--- src/rtl/pipe_ctrl_unit_pkg.sv ---
// Shared control-path types for the pipelined RV32IM core:
// opcodes, ALU/MD encodings, per-stage control words.
package ctrl_pkg;

    localparam logic [6:0] OP_LOAD   = 7'b0000011;
    localparam logic [6:0] OP_IMM    = 7'b0010011;
    localparam logic [6:0] OP_AUIPC  = 7'b0010111;
    localparam logic [6:0] OP_STORE  = 7'b0100011;
    localparam logic [6:0] OP_R      = 7'b0110011;
    localparam logic [6:0] OP_LUI    = 7'b0110111;
    localparam logic [6:0] OP_BRANCH = 7'b1100011;
    localparam logic [6:0] OP_JALR   = 7'b1100111;
    localparam logic [6:0] OP_JAL    = 7'b1101111;

    localparam logic [4:0] ALU_ADD    = 5'd0;
    localparam logic [4:0] ALU_SUB    = 5'd1;
    localparam logic [4:0] ALU_AND    = 5'd2;
    localparam logic [4:0] ALU_OR     = 5'd3;
    localparam logic [4:0] ALU_XOR    = 5'd4;
    localparam logic [4:0] ALU_SLT    = 5'd5;
    localparam logic [4:0] ALU_SLTU   = 5'd6;
    localparam logic [4:0] ALU_SLL    = 5'd7;
    localparam logic [4:0] ALU_SRL    = 5'd8;
    localparam logic [4:0] ALU_SRA    = 5'd9;
    localparam logic [4:0] ALU_LUI    = 5'd10;
    // M-ext codes are {2'b10, funct3}
    localparam logic [4:0] ALU_MUL    = 5'd16;
    localparam logic [4:0] ALU_MULH   = 5'd17;
    localparam logic [4:0] ALU_MULHSU = 5'd18;
    localparam logic [4:0] ALU_MULHU  = 5'd19;
    localparam logic [4:0] ALU_DIV    = 5'd20;
    localparam logic [4:0] ALU_DIVU   = 5'd21;
    localparam logic [4:0] ALU_REM    = 5'd22;
    localparam logic [4:0] ALU_REMU   = 5'd23;

    localparam logic [2:0] IMM_I = 3'd0;
    localparam logic [2:0] IMM_S = 3'd1;
    localparam logic [2:0] IMM_B = 3'd2;
    localparam logic [2:0] IMM_J = 3'd3;
    localparam logic [2:0] IMM_U = 3'd4;

    localparam logic [1:0] RES_ALU = 2'd0;
    localparam logic [1:0] RES_MEM = 2'd1;
    localparam logic [1:0] RES_PC4 = 2'd2;

    typedef enum logic {
        MD_IDLE,
        MD_BUSY
    } md_state_t;

    typedef struct packed {
        logic       reg_write;
        logic [1:0] result_src;
        logic       mem_write;
        logic       jump;
        logic       branch;
        logic [4:0] alu_ctrl;
        logic       alu_src;
        logic       alu_src_a;
        logic       md_op;
        logic       md_div;
    } ctrl_word_t;

    typedef struct packed {
        logic       reg_write;
        logic [1:0] result_src;
        logic       mem_write;
    } m_word_t;

    typedef struct packed {
        logic       reg_write;
        logic [1:0] result_src;
    } w_word_t;

    localparam ctrl_word_t BUBBLE   = '0;
    localparam m_word_t    M_BUBBLE = '0;
    localparam w_word_t    W_BUBBLE = '0;

    function automatic logic [4:0] alu_base(
        input logic [2:0] f3,
        input logic       alt
    );
        logic [4:0] v;
        v = ALU_ADD;
        case (f3)
            3'b000:  v = alt ? ALU_SUB : ALU_ADD;
            3'b001:  v = ALU_SLL;
            3'b010:  v = ALU_SLT;
            3'b011:  v = ALU_SLTU;
            3'b100:  v = ALU_XOR;
            3'b101:  v = alt ? ALU_SRA : ALU_SRL;
            3'b110:  v = ALU_OR;
            default: v = ALU_AND;
        endcase
        return v;
    endfunction

endpackage

--- src/rtl/pipe_ctrl_unit_if.sv ---
// Decode inputs, hazard controls and per-stage control
// outputs of the pipelined control unit.
interface pipe_ctrl_unit_if #(
    parameter int ALUCTRL_W = 5
);
    logic [6:0]           op;
    logic [2:0]           funct3;
    logic                 funct7_5;
    logic                 funct7_0;
    logic                 StallD;
    logic                 FlushE;
    logic [2:0]           ImmSrcD;
    logic [ALUCTRL_W-1:0] ALUControlE;
    logic                 ALUSrcE;
    logic                 ALUSrcAE;
    logic                 BranchE;
    logic                 JumpE;
    logic                 RegWriteE;
    logic                 MemWriteE;
    logic                 MemWriteM;
    logic [1:0]           ResultSrcM;
    logic                 RegWriteM;
    logic [1:0]           ResultSrcW;
    logic                 RegWriteW;
    logic                 MdStart;
    logic                 StallMd;

    modport master (
        output op, funct3, funct7_5, funct7_0, StallD, FlushE,
        input  ImmSrcD, ALUControlE, ALUSrcE, ALUSrcAE,
        input  BranchE, JumpE, RegWriteE, MemWriteE,
        input  MemWriteM, ResultSrcM, RegWriteM,
        input  ResultSrcW, RegWriteW, MdStart, StallMd
    );

    modport slave (
        input  op, funct3, funct7_5, funct7_0, StallD, FlushE,
        output ImmSrcD, ALUControlE, ALUSrcE, ALUSrcAE,
        output BranchE, JumpE, RegWriteE, MemWriteE,
        output MemWriteM, ResultSrcM, RegWriteM,
        output ResultSrcW, RegWriteW, MdStart, StallMd
    );
endinterface

--- src/rtl/pipe_ctrl_unit_decode.sv ---
// Combinational Decode-stage control: opcode/funct to
// control word and immediate select.
module ctrl_decode
    import ctrl_pkg::*;
(
    input  logic [6:0] i_op,
    input  logic [2:0] i_funct3,
    input  logic       i_funct7_5,
    input  logic       i_funct7_0,
    output ctrl_word_t o_ctrl,
    output logic [2:0] o_imm_src
);
    logic w_sra_i;

    assign w_sra_i = (i_funct3 == 3'b101) & i_funct7_5;

    // One arm per instruction class; unknown opcodes stay a bubble
    always_comb begin
        o_ctrl    = BUBBLE;
        o_imm_src = IMM_I;
        unique case (1'b1)
            (i_op == OP_R): begin
                o_ctrl.reg_write = 1'b1;
                if (i_funct7_0) begin
                    o_ctrl.alu_ctrl = {2'b10, i_funct3};
                    o_ctrl.md_op    = 1'b1;
                    o_ctrl.md_div   = i_funct3[2];
                end else begin
                    o_ctrl.alu_ctrl = alu_base(i_funct3, i_funct7_5);
                end
            end
            (i_op == OP_IMM): begin
                o_ctrl.reg_write = 1'b1;
                o_ctrl.alu_src   = 1'b1;
                o_ctrl.alu_ctrl  = alu_base(i_funct3, w_sra_i);
            end
            (i_op == OP_LOAD): begin
                o_ctrl.reg_write  = 1'b1;
                o_ctrl.result_src = RES_MEM;
                o_ctrl.alu_src    = 1'b1;
            end
            (i_op == OP_STORE): begin
                o_ctrl.mem_write = 1'b1;
                o_ctrl.alu_src   = 1'b1;
                o_imm_src        = IMM_S;
            end
            (i_op == OP_BRANCH): begin
                o_ctrl.branch   = 1'b1;
                o_ctrl.alu_ctrl = ALU_SUB;
                o_imm_src       = IMM_B;
            end
            (i_op == OP_JAL): begin
                o_ctrl.reg_write  = 1'b1;
                o_ctrl.result_src = RES_PC4;
                o_ctrl.jump       = 1'b1;
                o_ctrl.alu_src    = 1'b1;
                o_ctrl.alu_src_a  = 1'b1;
                o_imm_src         = IMM_J;
            end
            (i_op == OP_JALR): begin
                o_ctrl.reg_write  = 1'b1;
                o_ctrl.result_src = RES_PC4;
                o_ctrl.jump       = 1'b1;
                o_ctrl.alu_src    = 1'b1;
            end
            (i_op == OP_LUI): begin
                o_ctrl.reg_write = 1'b1;
                o_ctrl.alu_src   = 1'b1;
                o_ctrl.alu_ctrl  = ALU_LUI;
                o_imm_src        = IMM_U;
            end
            (i_op == OP_AUIPC): begin
                o_ctrl.reg_write = 1'b1;
                o_ctrl.alu_src   = 1'b1;
                o_ctrl.alu_src_a = 1'b1;
                o_imm_src        = IMM_U;
            end
            default: ;
        endcase
    end
endmodule

--- src/rtl/pipe_ctrl_unit.sv ---
// Pipelined RV32IM control: D/E, E/M, M/W control registers
// and the multi-cycle MUL/DIV sequencer in Execute.
module pipe_ctrl_unit
    import ctrl_pkg::*;
#(
    parameter int MUL_CYCLES = 1,
    parameter int DIV_CYCLES = 8,
    parameter int ALUCTRL_W  = 5
) (
    input logic             clk,
    input logic             rst,
    pipe_ctrl_unit_if.slave bus
);
    localparam int MAXC  = (MUL_CYCLES > DIV_CYCLES) ?
                           MUL_CYCLES : DIV_CYCLES;
    localparam int CNT_W = (MAXC > 1) ? $clog2(MAXC) : 1;

    ctrl_word_t       w_dec;
    logic [2:0]       w_imm;
    ctrl_word_t       r_e;
    m_word_t          r_m;
    w_word_t          r_w;
    md_state_t        r_state;
    md_state_t        w_state_nx;
    logic [CNT_W-1:0] r_cnt;
    logic [CNT_W-1:0] w_cnt_nx;
    logic [CNT_W-1:0] w_load;
    logic             w_multi;
    logic             w_stall;
    logic             w_start;

    ctrl_decode u_dec (
        .i_op      (bus.op),
        .i_funct3  (bus.funct3),
        .i_funct7_5(bus.funct7_5),
        .i_funct7_0(bus.funct7_0),
        .o_ctrl    (w_dec),
        .o_imm_src (w_imm)
    );

    assign w_multi = r_e.md_div ? (DIV_CYCLES > 1) : (MUL_CYCLES > 1);
    assign w_load  = r_e.md_div ? CNT_W'(DIV_CYCLES - 2)
                                : CNT_W'(MUL_CYCLES - 2);

    // MD sequencer next state, countdown and front-end freeze
    always_comb begin
        w_state_nx = r_state;
        w_cnt_nx   = r_cnt;
        w_stall    = 1'b0;
        w_start    = 1'b0;
        unique case (r_state)
            MD_IDLE: begin
                if (r_e.md_op) begin
                    w_start = 1'b1;
                    if (w_multi) begin
                        w_stall    = 1'b1;
                        w_state_nx = MD_BUSY;
                        w_cnt_nx   = w_load;
                    end
                end
            end
            MD_BUSY: begin
                if (r_cnt == '0) begin
                    w_state_nx = MD_IDLE;
                end else begin
                    w_stall  = 1'b1;
                    w_cnt_nx = r_cnt - CNT_W'(1);
                end
            end
            default: w_state_nx = MD_IDLE;
        endcase
    end

    // MD sequencer state register
    always_ff @(posedge clk) begin
        if (rst) begin
            r_state <= MD_IDLE;
            r_cnt   <= '0;
        end else begin
            r_state <= w_state_nx;
            r_cnt   <= w_cnt_nx;
        end
    end

    // D->E: an in-flight M op holds E ahead of flush/stall
    always_ff @(posedge clk) begin
        if (rst) begin
            r_e <= BUBBLE;
        end else if (w_stall) begin
            r_e <= r_e;
        end else if (bus.FlushE || bus.StallD) begin
            r_e <= BUBBLE;
        end else begin
            r_e <= w_dec;
        end
    end

    // E->M and M->W: bubble into M while E is occupied
    always_ff @(posedge clk) begin
        if (rst || w_stall) begin
            r_m <= M_BUBBLE;
        end else begin
            r_m <= '{r_e.reg_write, r_e.result_src, r_e.mem_write};
        end
        if (rst) begin
            r_w <= W_BUBBLE;
        end else begin
            r_w <= '{r_m.reg_write, r_m.result_src};
        end
    end

    assign bus.ImmSrcD     = w_imm;
    assign bus.ALUControlE = ALUCTRL_W'(r_e.alu_ctrl);
    assign bus.ALUSrcE     = r_e.alu_src;
    assign bus.ALUSrcAE    = r_e.alu_src_a;
    assign bus.BranchE     = r_e.branch;
    assign bus.JumpE       = r_e.jump;
    assign bus.RegWriteE   = r_e.reg_write;
    assign bus.MemWriteE   = r_e.mem_write;
    assign bus.MemWriteM   = r_m.mem_write;
    assign bus.ResultSrcM  = r_m.result_src;
    assign bus.RegWriteM   = r_m.reg_write;
    assign bus.ResultSrcW  = r_w.result_src;
    assign bus.RegWriteW   = r_w.reg_write;
    assign bus.MdStart     = w_start;
    assign bus.StallMd     = w_stall;
endmodule

--- src/flat_wrapper.sv ---
// flat-port wrapper written by rule: the top's interface ports become plain ports
module pipe_ctrl_unit_flat import ctrl_pkg::*;
#(
    parameter int MUL_CYCLES = 1,
    parameter int DIV_CYCLES = 8,
    parameter int ALUCTRL_W  = 5
)
  (clk, rst, bus_op, bus_funct3, bus_funct7_5, bus_funct7_0, bus_StallD, bus_FlushE, bus_ImmSrcD, bus_ALUControlE, bus_ALUSrcE, bus_ALUSrcAE, bus_BranchE, bus_JumpE, bus_RegWriteE, bus_MemWriteE, bus_MemWriteM, bus_ResultSrcM, bus_RegWriteM, bus_ResultSrcW, bus_RegWriteW, bus_MdStart, bus_StallMd);
  pipe_ctrl_unit_if #(.ALUCTRL_W(ALUCTRL_W)) bus_i ();
  input logic clk;
  input logic rst;
  input wire logic [$bits(bus_i.op)-1:0] bus_op;
  input wire logic [$bits(bus_i.funct3)-1:0] bus_funct3;
  input wire logic [$bits(bus_i.funct7_5)-1:0] bus_funct7_5;
  input wire logic [$bits(bus_i.funct7_0)-1:0] bus_funct7_0;
  input wire logic [$bits(bus_i.StallD)-1:0] bus_StallD;
  input wire logic [$bits(bus_i.FlushE)-1:0] bus_FlushE;
  output wire logic [$bits(bus_i.ImmSrcD)-1:0] bus_ImmSrcD;
  output wire logic [$bits(bus_i.ALUControlE)-1:0] bus_ALUControlE;
  output wire logic [$bits(bus_i.ALUSrcE)-1:0] bus_ALUSrcE;
  output wire logic [$bits(bus_i.ALUSrcAE)-1:0] bus_ALUSrcAE;
  output wire logic [$bits(bus_i.BranchE)-1:0] bus_BranchE;
  output wire logic [$bits(bus_i.JumpE)-1:0] bus_JumpE;
  output wire logic [$bits(bus_i.RegWriteE)-1:0] bus_RegWriteE;
  output wire logic [$bits(bus_i.MemWriteE)-1:0] bus_MemWriteE;
  output wire logic [$bits(bus_i.MemWriteM)-1:0] bus_MemWriteM;
  output wire logic [$bits(bus_i.ResultSrcM)-1:0] bus_ResultSrcM;
  output wire logic [$bits(bus_i.RegWriteM)-1:0] bus_RegWriteM;
  output wire logic [$bits(bus_i.ResultSrcW)-1:0] bus_ResultSrcW;
  output wire logic [$bits(bus_i.RegWriteW)-1:0] bus_RegWriteW;
  output wire logic [$bits(bus_i.MdStart)-1:0] bus_MdStart;
  output wire logic [$bits(bus_i.StallMd)-1:0] bus_StallMd;
  assign bus_i.op = bus_op;
  assign bus_i.funct3 = bus_funct3;
  assign bus_i.funct7_5 = bus_funct7_5;
  assign bus_i.funct7_0 = bus_funct7_0;
  assign bus_i.StallD = bus_StallD;
  assign bus_i.FlushE = bus_FlushE;
  assign bus_ImmSrcD = bus_i.ImmSrcD;
  assign bus_ALUControlE = bus_i.ALUControlE;
  assign bus_ALUSrcE = bus_i.ALUSrcE;
  assign bus_ALUSrcAE = bus_i.ALUSrcAE;
  assign bus_BranchE = bus_i.BranchE;
  assign bus_JumpE = bus_i.JumpE;
  assign bus_RegWriteE = bus_i.RegWriteE;
  assign bus_MemWriteE = bus_i.MemWriteE;
  assign bus_MemWriteM = bus_i.MemWriteM;
  assign bus_ResultSrcM = bus_i.ResultSrcM;
  assign bus_RegWriteM = bus_i.RegWriteM;
  assign bus_ResultSrcW = bus_i.ResultSrcW;
  assign bus_RegWriteW = bus_i.RegWriteW;
  assign bus_MdStart = bus_i.MdStart;
  assign bus_StallMd = bus_i.StallMd;
  pipe_ctrl_unit #(.MUL_CYCLES(MUL_CYCLES), .DIV_CYCLES(DIV_CYCLES), .ALUCTRL_W(ALUCTRL_W)) u_core (.clk(clk), .rst(rst), .bus(bus_i));
endmodule
--- config.mk ---
export PLATFORM = asap7
export DESIGN_NAME = pipe_ctrl_unit_flat
export DESIGN_NICKNAME = d
export VERILOG_FILES = /design/src/rtl/pipe_ctrl_unit_pkg.sv /design/src/rtl/pipe_ctrl_unit_if.sv /design/src/rtl/pipe_ctrl_unit_decode.sv /design/src/rtl/pipe_ctrl_unit.sv /design/src/flat_wrapper.sv
export SDC_FILE = /design/constraint.sdc
export NUM_CORES = 1
export LEC_CHECK = 0
export ABC_AREA = 0
export BUFFER_PORTS_ARGS = -buffer_cell BUFx4_ASAP7_75t_R
export CORE_MARGIN = 1.5
export CORE_UTILIZATION = 45
export CORNER = WC
export CTS_BUF_LIST = BUFx8_ASAP7_75t_R
export DETAILED_ROUTE_END_ITERATION = 12
export MAX_ROUTING_LAYER = M5
export PLACE_DENSITY = 0.8
export SLEW_MARGIN = 20
export SYNTH_ARGS = -nofsm -noshare
export SYNTH_HDL_FRONTEND = slang
export SYNTH_SLANG_ARGS = --single-unit
export TNS_END_PERCENT = 30
--- constraint.sdc ---
# times in ps, capacitances in fF
create_clock -name clk -period 496 [get_ports clk]
set_input_delay 49.6 -clock clk [delete_from_list [all_inputs] [get_ports clk]]
set_output_delay 49.6 -clock clk [all_outputs]
set_load 0.5 [all_outputs]
==> flow_summary_export.csv, run 1 <==
group,metric,value,unit
drt,m2Wirelength,126,um
final_layout,drive_above_1_share,0.398,
run,maxCapViolations,0,
sta,hold_violations,0,
worst_hold_path,hold_depth,2,
pwr,p_total,84.9,uW
sta,fin_ws,104,ps
cts,numCtsBuffers,3,
logic_synthesis,yosys_register_bits,24,
worst_setup_path,critical-path-slowest-cell,"DFFHQNx1",
sta,rsz0062_at_grt,"no",
worst_hold_path,min_from,"rst",
logic_synthesis,ys_seq_area_frac,0.384,
logic_synthesis,synth-xor-area-share,0.0176,
worst_setup_path,cp_top_family,"simple AND/OR/NAND/NOR gates",
drt,dr_total_vias,1376,
drt,ant_nets,0,
place,place_congestion,0.541,
global_route,grt_pass1_wl,583,um
logic_synthesis,syn_inst,150,
cts,cts.sinks,24,
global_route,overflow,0,
floorplan,die_h,9.36,um
worst_setup_path,cp_cell_sequence,"OR2x2 -> OR2x2 -> AND2x6 -> INVx8 -> BUFx4",
drt,wl_m3,188,um
logic_synthesis,synth_common_cells,"29 x INVx1, 24 x DFFHQNx1, 14 x BUFx2",
sta,setup_tns,0,ps
cts,cts_tree,"built",
logic_synthesis,yosysUniqueCellTypes,33,
logic_synthesis,synth_comb_area_leader,"simple AND/OR/NAND/NOR gates",
logic_synthesis,synth_fp_nets,166,
cts,cts_resized,0,
floorplan,ios,39,
sta,min_period,392,ps
pwr,p_leak,0.349,uW
final_layout,synthToLayoutAreaGrowth,25.4,%
place,dp_hpwl,317,um
logic_synthesis,synth-adder-area-share,0,
cts,clockBufferDepth,2,
worst_setup_path,worst-setup-path-type,"register to primary output",
place,post-place-ws,120,ps
cts,cts.clk_slew.worst_paths,26,ps
status,status,"complete, no violations",
worst_hold_path,holdPathEnd,"u_core.r_cnt[2]$_SDFFE_PP0P_",
worst_setup_path,r2r_start,"u_core.r_state$_SDFF_PP0_",
sta,timing.slew.headroom,0.607,
pwr,p_per_area,3710,mW/mm2
logic_synthesis,synth_compound_area_frac,0.222,
logic_synthesis,synth-async-reset-ratio,0,
global_route,grt_start_max_net_pins,15,
sta,fin_worst_skew,3.24,ps
drt,wl_per_cell,1.66,um
floorplan,coreArea,39.2,um2
worst_setup_path,cpMostUsedCell,"OR2x2",
drt,drt-pass1-iter-count,4,
worst_setup_path,crit_path_end_kind,"primary output",
cts,post_cts.repair.setup_buffers,0,
floorplan,dieArea,87.7,um2
logic_synthesis,synth.avg_cell_area,0.122,um2
worst_setup_path,rr_worst_depth,7,
cts,cts_max_level,1,
logic_synthesis,synthSimpleGateAreaFrac,0.224,
worst_setup_path,crit_fanout,10,
worst_setup_path,critPathBufInv,2,
cts,root_buffer,"BUFx8",
cts,hold_buffers,0,
sta,setup_viol,0,
worst_setup_path,worstPathArrival,343,ps
logic_synthesis,synth_top_area_share,0.384,
drt,route.m4.wl,27,um
final_layout,final_cells,222,
final_layout,antenna_cells,0,
logic_synthesis,yosys.area.top_type,"DFFHQNx1",
place,dp_cells,218,
logic_synthesis,synth.area.top_cells,"DFFHQNx1 38%, INVx1 7.0%, AO32x1 6.4%",
logic_synthesis,synth_ff_type,"DFFHQNx1",
logic_synthesis,synth_most_common_cell,"INVx1",
drt,vias_per_cell,6.20,
cts,clkLatencyLatePin,65,ps
logic_synthesis,yosys_warnings,1,
global_route,grt_pass1_vias,1320,
sta,worstMarginPinSlew,126,ps
pwr,ir_drop,1.47,mV
final_layout,nets,193,
drt,drtIter0Drc,18,
place,port_buffers,38,
sta,max_freq,2550,MHz
sta,drv_slew,0,
floorplan,die_w,9.36,um
final_layout,fill_cells,207,
worst_setup_path,start_kind,"register",
worst_setup_path,ff2ff_setup_slack,120,ps
global_route,grt_usage,0.0670,
logic_synthesis,syn_area,18.2,um2
worst_setup_path,cp.required,446,ps
worst_setup_path,cp.depth,5,
sta,finalCritPeriodShare,0.791,
floorplan,initial_core_util,0.465,
worst_hold_path,hold_class,"input port to register",
drt,wirelength,368,um
floorplan,num_rows,23,
worst_setup_path,worst_r2r_endpoint,"u_core.r_e[0]$_SDFFE_PP0N_",
worst_setup_path,cp_slowest_stage_delay,93,ps
drt,drcViolationCount,0,
power breakdown:
| group | switching [uW] | total (uW) | leakage, uW | internal, uW |
|---|---|---|---|---|
| clock network | 14.0 | 30.8 | 0.0110 | 16.8 |
| registers | 0.0282 | 45.3 | 0.0600 | 45.2 |
| logic | 4.15 | 8.76 | 0.278 | 4.33 |
| total | 18.2 | 84.9 | 0.349 | 66.3 |
per-stage QoR:
step	hold WS [ps]	utilization	area, um2
2_1_floorplan	74.4	-	18.2
5_1_grt	12.5	0.582	22.8
3_5_place_dp	79.3	0.567	22.2
4_1_cts	11.6	0.582	22.8
3_3_place_gp	78.8	0.567	22.2
6_report	11.8	0.582	22.8
state kept, by name, indices dropped and copies added, names as in the netlist:
name and cells:
u_core.bus.ALUSrcAE 1, u_core.bus.RegWriteM 1, u_core.r_state 1, u_core.bus.ALUControlE 4, u_core.bus.ResultSrcM 2, u_core.bus.RegWriteE 1
u_core.r_e 3, u_core.bus.BranchE 1, u_core.bus.MemWriteE 1, u_core.r_cnt 3, u_core.bus.JumpE 1, u_core.bus.ALUSrcE 1
u_core.bus.RegWriteW 1, u_core.bus.ResultSrcW 2, u_core.bus.MemWriteM 1
worst max-delay path by stage:
stage                                     from                         end  slack [ps]
global placement     u_core.r_state$_SDFF_PP0_  u_core.r_e[0]$_SDFFE_PP0N_         127
CTS                 u_core.r_e[0]$_SDFFE_PP0N_                 bus_StallMd         104
floorplan            u_core.r_state$_SDFF_PP0_  u_core.r_e[0]$_SDFFE_PP0N_         134
detailed placement   u_core.r_state$_SDFF_PP0_  u_core.r_e[0]$_SDFFE_PP0N_         120
global route        u_core.r_e[0]$_SDFFE_PP0N_                 bus_StallMd          94
finish              u_core.r_e[0]$_SDFFE_PP0N_                 bus_StallMd         104
final cells by class:
type,instances,area (um2),share of cell area
clock inverter,1,0.0729,0.00319
sequential,24,7.00,0.306
multi-input combinational,78,8.46,0.370
tap,46,1.34,0.0587
inverter,32,1.57,0.0689
clock buffer,3,0.525,0.0230
timing repair buffer,38,3.88,0.170
kinds of logic (layout without fill, tap and decap cells):
family	Yosys count	count (layout)
buf+inv	48	74
simple gates	42	42
xor+xnor	2	2
flops	24	24
compound gates	34	34
per-layer routing:
layer / GRT usage / share of wire / up-vias
M7: - / 0 / -
M6: - / 0 / 0
M5: 0.0271 / 0.065 / 0
M4: 0.0135 / 0.073 / 26
M3: 0.114 / 0.51 / 77
M2: 0.0941 / 0.34 / 723
M1: - / - / 550
cells in the final DEF, fill, tap and decap left out, types with 3 or more instances in the layout:
master,count
AND3x1,10
OAI22x1,3
DFFHQNx1,24
NAND2x1,3
AO32x1,10
OR2x2,5
BUFx8,3
AND2x2,6
AO21x1,5
BUFx4,38
NOR2x1,5
INVx1,29
OR4x1,3
OA211x2,5
Power figures use the tool's default switching activity.
==> run 2: changes to the inputs <==
Settings changed: PLACE_DENSITY 0.8 to 0.83.
Clock period 496 ps to 350 ps, I/O delays scaled along.
==> run 2 against run 1 <==
Sequential power up 42%. Critical path depth is 2 higher. Clock skew down 0.096 ps. Combinational power up 48%.
==> flow_summary_export.csv, run 2 (synthesis gave the netlist of run 1 again) <==
group,metric,value,unit
drt,wirelength,383,um
floorplan,coreArea,39.2,um2
worst_hold_path,hold_class,"input port to register",
floorplan,dieArea,87.7,um2
cts,clockBufferDepth,2,
final_layout,multi_input_area,8.54,um2
drt,drtIter0Drc,22,
final_layout,final_cell_mix,"37 x BUFx4, 29 x INVx1, 24 x DFFHQNx1",
worst_setup_path,crit_fanout,6,
worst_setup_path,rr_worst_depth,7,
drt,vias_per_cell,6.07,
worst_setup_path,critPathBufInv,2,
global_route,grt_usage,0.0727,
worst_setup_path,cp_top_family,"simple AND/OR/NAND/NOR gates",
drt,route.m4.wl,31,um
drt,drcViolationCount,0,
cts,cts.sinks,24,
sta,rsz0062_at_grt,"no",
worst_setup_path,worst-setup-path-type,"register to register",
drt,dr.max_layer_used,"M5",
final_layout,fill_cells,209,
pwr,p_per_area,5240,mW/mm2
drt,m2Wirelength,133,um
floorplan,die_w,9.36,um
worst_setup_path,cp_slowest_stage_delay,92,ps
worst_setup_path,critical-path-slowest-cell,"DFFHQNx1",
cts,cts_max_level,1,
drt,dr_total_vias,1438,
final_layout,seqCellArea,7.00,um2
floorplan,die_h,9.36,um
final_layout,largest_register_ffs,4,
sta,fin_worst_skew,3.15,ps
final_layout,drive_above_1_share,0.445,
cts,root_buffer,"BUFx8",
final_layout,antenna_cells,0,
sta,worstMarginPinSlew,72.8,ps
place,place_area,23.0,um2
worst_setup_path,ff2ff_setup_slack,7,ps
global_route,overflow,0,
floorplan,initial_core_util,0.465,
drt,drt-pass1-iter-count,4,
sta,min_period,343,ps
final_layout,final_cells,237,
cts,numCtsBuffers,3,
worst_hold_path,hold_depth,3,
drt,ant_nets,0,
final_layout,nets,208,
sta,drv_slew,0,
worst_setup_path,cp.depth,7,
sta,timing.slew.headroom,0.772,
cts,clkLatencyLatePin,64,ps
cts,cts_tree,"built",
drt,wl_per_cell,1.62,um
pwr,p_leak,0.377,uW
sta,max_freq,2920,MHz
global_route,grt_pass1_wl,630,um
final_layout,synthToLayoutAreaGrowth,32.5,%
worst_setup_path,start_kind,"register",
status,status,"complete, no violations",
cts,cts.clk_slew.worst_paths,25,ps
pwr,ir_drop,2.01,mV
worst_setup_path,cp_cell_sequence,"INVx1 -> OR2x2 -> AND2x6 -> INVx8 -> OR2x6 -> OR4x1 -> OAI21x1",
global_route,grt_start_max_net_pins,14,
place,dp_cells,227,
sta,setup_viol,0,
place,place_congestion,0.552,
floorplan,num_rows,23,
place,port_buffers,38,
worst_setup_path,worstPathArrival,387,ps
worst_setup_path,cp.required,395,ps
final_layout,utilization,0.615,
drt,wl_m3,194,um
global_route,grt_pass1_vias,1340,
final_layout,stdcell_area,24.1,um2
run,maxCapViolations,0,
final_layout,final_common_cell,"BUFx4",
worst_setup_path,crit_path_end_kind,"register",
sta,finalCritPeriodShare,0.979,
sta,hold_violations,0,
sta,setup_tns,0,ps
floorplan,ios,39,
place,dp_hpwl,318,um
run 2: changes by cell type in the layout (fill, tap and decap cells not counted), sizes merged:
| cell | change |
|---|---|
| INV | -1 |
| BUF | +16 |
run 2: repair_timing:
| action | in CTS | in global routing |
|---|---|---|
| hold buffers | 1 | 0 |
| pin swaps | 3 | 3 |
| cloned | 0 | 0 |
| setup buffers | 4 | 1 |
| setup endpoints to repair | 2 | 2 |
| gates resized for setup | 1 | 0 |
| hold endpoints to repair | 4 | 0 |
run 2: final timing paths:
| check | from | endpoint |
|---|---|---|
| max reg2reg | u_core.r_state$_SDFF_PP0_ | u_core.r_e[0]$_SDFFE_PP0N_ |
| max | u_core.r_state$_SDFF_PP0_ | u_core.r_e[0]$_SDFFE_PP0N_ |
| min | rst | u_core.r_cnt[2]$_SDFFE_PP0P_ |
| min reg2reg | u_core.r_e[12]$_SDFFE_PP0N_ | u_core.r_e[12]$_SDFFE_PP0N_ |
run 2: layout make-up:
class                           count  share of cell area
Tap cell                           46              0.0556
Sequential cell                    24               0.290
Multi-Input combinational cell     78               0.354
Inverter                           32              0.0652
Timing Repair Buffer               53               0.207
Clock buffer                        4              0.0290
run 2: routing by layer:
metal / vias up / GRT usage
M5: 0 / 0.0271
M3: 81 / 0.120
M2: 754 / 0.108
M1: 580 / -
M4: 23 / 0.0149
M7: - / -
M6: 0 / -
run 2: metrics by stage:
step | hold WS (ps) | total power, uW | setup slack [ps]
floorplan | 60.6 | 73.3 | -8.22
global placement | 69.3 | 78.8 | 0.441
detailed placement | 69.2 | 79.1 | -11.4
CTS | 20.9 | 127 | 0.368
global route | 21.2 | 129 | 0.841
finish | 21.3 | 126 | 7.47
run 2: power breakdown:
part           total, uW  switching [uW]  internal, uW
clock network       49.3            18.9          30.3
registers           64.2          0.0418          64.1
logic               13.0            6.04          6.63
run 2: worst register-to-register path: cells and delay by family (launching register included):
family / cells / stage delay, ps
AND/OR/NAND/NOR: 4 / 176
flip-flops: 1 / 92
AO/OA/AOI/OAI: 1 / 14
buffers and inverters: 2 / 42
==> run 3: changes to the inputs <==
Settings changed: CAP_MARGIN set to 0, CELL_PAD_IN_SITES_DETAIL_PLACEMENT set to 0, CELL_PAD_IN_SITES_GLOBAL_PLACEMENT set to 2, CORE_UTILIZATION 45 to 30, PLACE_DENSITY 0.83 to 0.87.
==> run 3 against run 2 <==
The flow now finishes with violations (negative hold slack). Via count decreased by 5.4%. Clock-buffer cell count decreased by 1. Final area increased by 0.36%. Sequential share of layout area decreased by 0.10 points. Critical path depth unchanged. Global-route usage decreased by 2.0 points. Largest power group unchanged. Clock power decreased by 16%.
==> flow_summary_export.csv, run 3 (synthesis gave the netlist of run 1 again) <==
group,metric,value,unit
cts,root_buffer,"BUFx8",
cts,cts_tree,"built",
cts,hold_buffers,0,
status,violations,"negative hold slack",
sta,max_freq,2910,MHz
floorplan,coreArea,58.8,um2
floorplan,num_rows,28,
final_layout,final_cell_mix,"37 x BUFx4, 29 x INVx1, 24 x DFFHQNx1",
sta,setup_viol,0,
cts,clkLatencyLatePin,64,ps
worst_setup_path,crit_fanout,5,
worst_setup_path,crit_path_end_kind,"register",
sta,whs,-0.982,ps
sta,finalCritPeriodShare,0.981,
pwr,p_leak,0.376,uW
global_route,grt_pass1_vias,1316,
cts,cts_max_level,1,
sta,timing.slew.headroom,0.761,
sta,rsz0062_at_grt,"yes",
drt,vias_per_cell,5.55,
sta,setup_tns,0,ps
global_route,grt_usage,0.0529,
final_layout,fill_cells,293,
worst_hold_path,holdPathEnd,"u_core.bus.ResultSrcW[1]$_SDFF_PP0_",
worst_setup_path,cp.required,397,ps
place,place_congestion,0.518,
cts,cts.sinks,24,
pwr,p_per_area,4880,mW/mm2
floorplan,die_w,10.8,um
cts,clockBufferDepth,2,
sta,fin_worst_skew,3.14,ps
drt,wirelength,378,um
sta,drv_slew,0,
worst_hold_path,min_from,"rst",
drt,drcViolationCount,0,
worst_setup_path,ff2ff_setup_slack,7,ps
run,maxCapViolations,0,
global_route,grt_start_max_net_pins,13,
worst_setup_path,rr_worst_depth,7,
final_layout,final_common_cell,"BUFx4",
cts,cts.clk_slew.worst_paths,25,ps
final_layout,synthToLayoutAreaGrowth,33.0,%
final_layout,antenna_cells,0,
worst_setup_path,start_kind,"register",
drt,dr_total_vias,1360,
floorplan,initial_core_util,0.310,
global_route,overflow,0,
worst_setup_path,worst_r2r_endpoint,"u_core.r_e[0]$_SDFFE_PP0N_",
place,port_buffers,38,
sta,worstMarginPinSlew,76.6,ps
drt,drtIter0Drc,20,
place,dp_hpwl,307,um
place,post-place-ws,-1.84,ps
worst_setup_path,worst-setup-path-type,"register to register",
drt,wl_per_cell,1.54,um
drt,drt-pass1-iter-count,3,
sta,hold_violations,2,
final_layout,drive_above_1_share,0.439,
final_layout,multi_input_area,8.54,um2
cts,numCtsBuffers,3,
final_layout,nets,207,
worst_setup_path,worstPathArrival,390,ps
worst_hold_path,hold_class,"input port to register",
pwr,ir_drop,1.37,mV
status,status,"finished, violations left",
floorplan,dieArea,117,um2
global_route,grt_pass1_wl,595,um
sta,fin_ws,6.66,ps
worst_hold_path,hold_depth,2,
worst_setup_path,r2r_start,"u_core.r_state$_SDFF_PP0_",
drt,ant_nets,0,
sta,min_period,343,ps
final_layout,largest_register_ffs,4,
floorplan,die_h,10.8,um
floorplan,ios,39,
final_layout,seqCellArea,7.00,um2
## run 3: changes by cell type in the layout (fill, tap and decap cells not counted), sizes merged
| cell | change |
|---|---|
| BUF | -3 |
| INV | +1 |
## run 3: critical path, stage by stage (launching register included)
cell and delay (ps):
DFFHQNx1 91, INVx1 25, OR2x2 36, AND2x6 38, INVx8 14, OR2x6 44
OR4x1 60, OAI21x1 15
## run 3: final cells by class
cell class | count | share of cell area
well taps | 56 | 0.0674
repair buffers | 51 | 0.201
multi-input cells | 78 | 0.353
flip-flops and latches | 24 | 0.289
inverters | 32 | 0.0650
clock buffers | 3 | 0.0217
repair inverters | 1 | 0.00361
## run 3: worst max-delay path by stage
stage,from,to,cells after the start
after floorplan,u_core.r_e[0]$_SDFFE_PP0N_,u_core.bus.ALUControlE[3]$_SDFFE_PP0N_,8
after global placement,u_core.r_state$_SDFF_PP0_,u_core.r_e[0]$_SDFFE_PP0N_,7
after detailed placement,u_core.r_state$_SDFF_PP0_,u_core.r_e[0]$_SDFFE_PP0N_,7
after CTS,u_core.r_e[1]$_SDFFE_PP0N_,bus_StallMd,5
after global routing,u_core.r_state$_SDFF_PP0_,u_core.r_e[0]$_SDFFE_PP0N_,7
final,u_core.r_state$_SDFF_PP0_,u_core.r_e[0]$_SDFFE_PP0N_,7
## run 3: metal layers
metal / wire [um] / share of wire / global-route usage
M2: 161 / 0.43 / 0.0907
M3: 164 / 0.43 / 0.0731
M4: 35 / 0.093 / 0.0163
M5: 17 / 0.045 / 0.0198
M6: 0 / 0 / -
M7: 0 / 0 / -
## run 3: power breakdown
part / switching, uW / internal [uW]
combinational: 5.91 / 6.43
sequential: 0.0396 / 64.1
clock: 18.4 / 22.9
## run 3: per-stage QoR
stage                     hold slack (ps)  instance area, um2  instances  total power (uW)  utilization
after floorplan                      60.6                18.3        150              73.3            -
after global placement               71.4                23.3        237              79.2        0.396
after detailed placement             71.4                23.3        237              79.1        0.396
after CTS                           0.197                24.1        244               119        0.410
after global routing                0.244                24.2        245               121        0.412
final                              -0.982                24.2        245               118        0.412
## run 3: repair_timing
action / CTS / global route
endpoints found under the hold margin: 0 / 0
gates resized for setup: 0 / 2
setup buffers: 3 / 1
setup endpoints to repair: 1 / 3
pin swaps: 1 / 4
gates cloned: 1 / 0
